**src/rtl/key_scan.sv**
```systemverilog
// 4x4 matrix-keypad scanner: walks an active-low column strobe, debounces the
// synchronized rows and reports one event per accepted press.
module key_scan #(
  parameter int SCAN_DIV  = 50000,
  parameter int DEB_TICKS = 10
) (
  input  logic       clk,
  input  logic       rst_n,
  input  logic [3:0] key_row,
  output logic [3:0] key_col,
  output logic [3:0] key_code,
  output logic       key_valid,
  output logic       key_down
);

  localparam int DW = $clog2(SCAN_DIV);
  localparam int CW = $clog2(DEB_TICKS + 1);
  localparam logic [DW-1:0] DIV_MAX = DW'(SCAN_DIV - 1);
  localparam logic [CW-1:0] DEB_MAX = CW'(DEB_TICKS);

  localparam logic [1:0] S_SCAN      = 2'd0;
  localparam logic [1:0] S_DEB_PRESS = 2'd1;
  localparam logic [1:0] S_HELD      = 2'd2;
  localparam logic [1:0] S_DEB_REL   = 2'd3;

  logic [3:0]    r_sync1;
  logic [3:0]    r_sync2;
  logic [DW-1:0] r_div;
  logic [CW-1:0] r_deb_cnt;
  logic [1:0]    r_state;
  logic [1:0]    r_col_idx;
  logic [3:0]    r_cand;
  logic [3:0]    r_code;
  logic          r_valid;
  logic          r_down;

  logic          w_tick;
  logic          w_hit;
  logic [1:0]    w_row_idx;
  logic [CW-1:0] w_deb_nxt;

  assign w_tick    = (r_div == DIV_MAX);
  assign w_hit     = ~&r_sync2;
  assign w_deb_nxt = r_deb_cnt + CW'(1);

  // Row 0 wins when several rows are pulled low at once.
  always_comb begin
    w_row_idx = 2'd3;
    if (!r_sync2[0])      w_row_idx = 2'd0;
    else if (!r_sync2[1]) w_row_idx = 2'd1;
    else if (!r_sync2[2]) w_row_idx = 2'd2;
  end

  always_ff @(posedge clk or negedge rst_n) begin
    if (!rst_n) begin
      r_sync1   <= 4'b1111;
      r_sync2   <= 4'b1111;
      r_div     <= '0;
      r_deb_cnt <= '0;
      r_state   <= S_SCAN;
      r_col_idx <= 2'd0;
      r_cand    <= 4'd0;
      r_code    <= 4'd0;
      r_valid   <= 1'b0;
      r_down    <= 1'b0;
    end else begin
      r_sync1 <= key_row;
      r_sync2 <= r_sync1;
      r_div   <= w_tick ? '0 : r_div + DW'(1);
      r_valid <= 1'b0;
      if (w_tick) begin
        case (r_state)
          S_SCAN: begin
            if (w_hit) begin
              r_cand <= {r_col_idx, w_row_idx};
              if (DEB_TICKS == 1) begin
                r_code  <= {r_col_idx, w_row_idx};
                r_valid <= 1'b1;
                r_down  <= 1'b1;
                r_state <= S_HELD;
              end else begin
                r_deb_cnt <= CW'(1);
                r_state   <= S_DEB_PRESS;
              end
            end else begin
              r_col_idx <= r_col_idx + 2'd1;
            end
          end
          S_DEB_PRESS: begin
            if (w_hit && (w_row_idx == r_cand[1:0])) begin
              r_deb_cnt <= w_deb_nxt;
              if (w_deb_nxt == DEB_MAX) begin
                r_code  <= r_cand;
                r_valid <= 1'b1;
                r_down  <= 1'b1;
                r_state <= S_HELD;
              end
            end else begin
              // Bounce: resume scanning from the same column next tick.
              r_deb_cnt <= '0;
              r_state   <= S_SCAN;
            end
          end
          S_HELD: begin
            if (!w_hit) begin
              if (DEB_TICKS == 1) begin
                r_down    <= 1'b0;
                r_state   <= S_SCAN;
                r_col_idx <= r_col_idx + 2'd1;
              end else begin
                r_deb_cnt <= CW'(1);
                r_state   <= S_DEB_REL;
              end
            end
          end
          S_DEB_REL: begin
            if (!w_hit) begin
              r_deb_cnt <= w_deb_nxt;
              if (w_deb_nxt == DEB_MAX) begin
                r_down    <= 1'b0;
                r_state   <= S_SCAN;
                r_col_idx <= r_col_idx + 2'd1;
              end
            end else begin
              r_state <= S_HELD;
            end
          end
          default: r_state <= S_SCAN;
        endcase
      end
    end
  end

  assign key_col   = ~(4'b0001 << r_col_idx);
  assign key_code  = r_code;
  assign key_valid = r_valid;
  assign key_down  = r_down;

endmodule
```
**config.mk**
```make
export PLATFORM = ihp-sg13g2
export DESIGN_NAME = key_scan
export DESIGN_NICKNAME = d
export VERILOG_FILES = /design/src/rtl/key_scan.sv
export SDC_FILE = /design/constraint.sdc
export NUM_CORES = 1
export LEC_CHECK = 0
export ABC_AREA = 1
export ABC_CLOCK_PERIOD_IN_PS = 2800
export BUFFER_PORTS_ARGS = -buffer_cell sg13g2_buf_2
export CAP_MARGIN = 20
export CORE_MARGIN = 35
export CORE_UTILIZATION = 38
export CTS_BUF_LIST = sg13g2_buf_4 sg13g2_buf_8
export DETAILED_ROUTE_END_ITERATION = 10
export GPL_ROUTABILITY_DRIVEN = 1
export GPL_TIMING_DRIVEN = 0
export HOLD_SLACK_MARGIN = 0.12
export MAX_ROUTING_LAYER = Metal4
export PLACE_DENSITY_LB_ADDON = 0.05
export RECOVER_POWER = 100
export SYNTH_ARGS = -nofsm -noshare
export SYNTH_HDL_FRONTEND = slang
export SYNTH_SLANG_ARGS = --single-unit
export TNS_END_PERCENT = 20
```
**constraint.sdc**
```tcl
create_clock -name clk -period 2.8 [get_ports clk]
set_input_delay 0.14 -clock clk [delete_from_list [all_inputs] [get_ports clk]]
set_output_delay 0.14 -clock clk [all_outputs]
set_load 0.02 [all_outputs]
```
==> results.sh <==
export IMPL_wl_um=5110
export IMPL_outcome="completed"
export IMPL_maxSlewViolCount=0
export IMPL_hold_path_class="reg2reg"
export IMPL_fin_crit_ns=2.00
export IMPL_firstDrtPassIters=4
export IMPL_fp_coreArea_sq_mm=0.00853
export IMPL_setup_viol=0
export IMPL_synth_compound_area_share=0.0599
export IMPL_synthSimpleGateAreaFrac=0.215
export IMPL_maxCapViolCount=0
export IMPL_clk_path_buf_depth=2
export IMPL_drtIter0Drc=65
export IMPL_crit_type="reg2reg"
export IMPL_antenna_cells=0
export IMPL_hold_buffers=4
export IMPL_placed_area_sq_mm=0.00359
export IMPL_fin_skew_ns=0.00604
export IMPL_final_cell_mix="dfrbpq_1 (42), inv_1 (40), nand2_1 (29), buf_1 (19), nor2_1 (16)"
export IMPL_drive_above_1_share=0.0756
export IMPL_cts_tree="built"
export IMPL_start_util=0.397
export IMPL_grt_max_degree=9
export IMPL_tapCellCount=0
export IMPL_drv_fanout=0
export IMPL_final_setup_tns_ns=0
export IMPL_synth_nets=202
export IMPL_yosysWarningCount=1
export IMPL_slew_limit_headroom=0.785
export IMPL_cts_root_buf="buf_4"
export IMPL_clock_sink_count=42
export IMPL_grt_ovfl_total=0
export IMPL_worst_ir_drop_vdd_uv=1880
export IMPL_final_antenna_net_count=0
export IMPL_clk_latency_ns=0.23
export IMPL_p_leak_nw=310
export IMPL_die_area_sq_mm=0.0270
export IMPL_fin_crit_sh=0.714
export IMPL_final_common_cell="dfrbpq_1"
export IMPL_rows=24
export IMPL_cts_resized=0
export IMPL_grt_pass1_vias=1406
export IMPL_die_x_um=164
export IMPL_clk_pin_slew_ns=0.04
export IMPL_dp_hpwl_um=3930
export IMPL_fp_dieH_um=164
export IMPL_ys_seq_area_frac=0.607
export IMPL_finalHoldViolCount=0
export IMPL_final_area_sq_mm=0.00377
export IMPL_crit_required_ns=2.91
export IMPL_avgRoutedWirePerCell_um=21.5
export IMPL_r2r_slack_ns=0.80
export IMPL_via_per_inst=5.67
export IMPL_hold_ws_ns=0.196
export IMPL_drcViolationCount=0
export IMPL_areaGrowthSynthToFinish_pct=11.3
export IMPL_dr_total_vias=1349
export IMPL_ys_ff_latch=42
export IMPL_critPathMaxFanout=4
export IMPL_synth_xor_area_frac=0.0385
export IMPL_startpoint_type="flop"
export IMPL_tightest_slew_ns=0.539
export IMPL_power_total_mw=1.08
export IMPL_netlist_area_sq_mm=0.00339
export IMPL_crit_path_end_kind="flop"
export IMPL_ys_types=23
export IMPL_cp_arrival_ns=2.11
export IMPL_muxShareOfSynthArea=0.0214
export IMPL_io_buffers=15
export IMPL_rsz0062_at_grt="no"
export IMPL_nFillCells=526
export IMPL_synth_avg_cell_area_sq_um=17.3
export IMPL_synth_comb_area_leader="simple AND/OR/NAND/NOR gates"
export IMPL_grt_usage=0.0379
export IMPL_max_freq_ghz=0.500
export IMPL_cts_buffers_inserted=9
export IMPL_cts_setup_buffers=0
export IMPL_power_density_mw_per_mm2=287
export IMPL_fin_nets=240
export IMPL_place_congestion=0.615
export IMPL_grt_first_pass_wirelength_um=8160
export IMPL_io_pins=16
export IMPL_antenna_found_initial=0
export IMPL_synth_cells=196
export IMPL_cts_htree_levels=3
report_power, final:
part | switching [mW] | internal [mW]
clock network | 0.133 | 0.124
registers | 0.000858 | 0.805
logic | 0.0119 | 0.00888
total | 0.145 | 0.938
final timing paths:
| check | from | endpoint | cells after the start |
|---|---|---|---|
| worst min register to register | r_sync1[2] | r_sync2[2] | 0 |
| min in group asynchronous | rst_n | r_sync2[2] | 2 |
| worst min-delay path | r_sync1[2] | r_sync2[2] | 0 |
| worst max register to register | r_div[0] | r_div[15] | 9 |
| worst max-delay path | r_div[0] | r_div[15] | 9 |
| max in group asynchronous | rst_n | r_div[5] | 4 |
through the flow:
stage	worst slack, ns	cells	util
after floorplan	1.41	196	-
after global placement	1.14	211	0.413
after detailed placement	1.14	219	0.420
after CTS	1.12	238	0.447
after global routing	0.578	238	0.442
final	0.802	238	0.442
state kept, by name, summed over array words and instances (netlist names):
name	cells
r_deb_cnt	4
r_sync2	4
key_down	1
r_state	2
r_col_idx	2
r_sync1	4
key_code	4
r_cand	4
r_div	16
key_valid	1
layout make-up:
| class | count | area (sq um) | area share |
|---|---|---|---|
| inverter | 35 | 192 | 0.0510 |
| buffer | 1 | 7.26 | 0.00192 |
| sequential | 42 | 2060 | 0.545 |
| multi-input combinational | 118 | 1110 | 0.295 |
| timing repair buffer | 27 | 241 | 0.0639 |
| clock inverter | 6 | 32.7 | 0.00865 |
| clock buffer | 9 | 131 | 0.0346 |
cell usage after synthesis:
master / count / share of area
nor3_2: 3 / 0.014
nor2b_1: 3 / 0.0080
buf_1: 1 / 0.0021
inv_2: 1 / 0.0021
nor3_1: 5 / 0.013
xor2_1: 1 / 0.0043
nand2b_1: 1 / 0.0027
a21oi_1: 9 / 0.024
nor2b_2: 1 / 0.0037
nand2_1: 27 / 0.058
nand2_2: 3 / 0.0096
inv_1: 34 / 0.055
nand3_1: 10 / 0.027
and2_1: 4 / 0.011
dfrbpq_1: 42 / 0.61
nor2_1: 16 / 0.034
mux2_1: 4 / 0.021
a21o_1: 1 / 0.0037
nor4_1: 3 / 0.0096
nand4_1: 5 / 0.016
nand3b_1: 2 / 0.0075
xnor2_1: 8 / 0.034
o21ai_1: 12 / 0.032
worst max-delay path: stages (launching register included):
cell,delay (ns)
dfrbpq_1,0.21
nand2_1,0.11
nor3_1,0.26
nand4_1,0.30
nor3_1,0.32
nand3_1,0.28
nor3_2,0.17
nand2_1,0.11
nand2_2,0.04
nor2b_2,0.09
layer usage:
layer	wire length, um	global-route usage	vias to the layer above
Metal1	-	-	743
Metal3	2580	0.0497	16
Metal5	0	-	-
Metal2	2480	0.0609	590
Metal4	49	0	0
kinds of logic after synthesis:
family	Yosys count
buf+inv	36
flops	42
mux	4
xor+xnor	9
simple gates	83
compound gates	22
(Power assumes the default switching activity.)
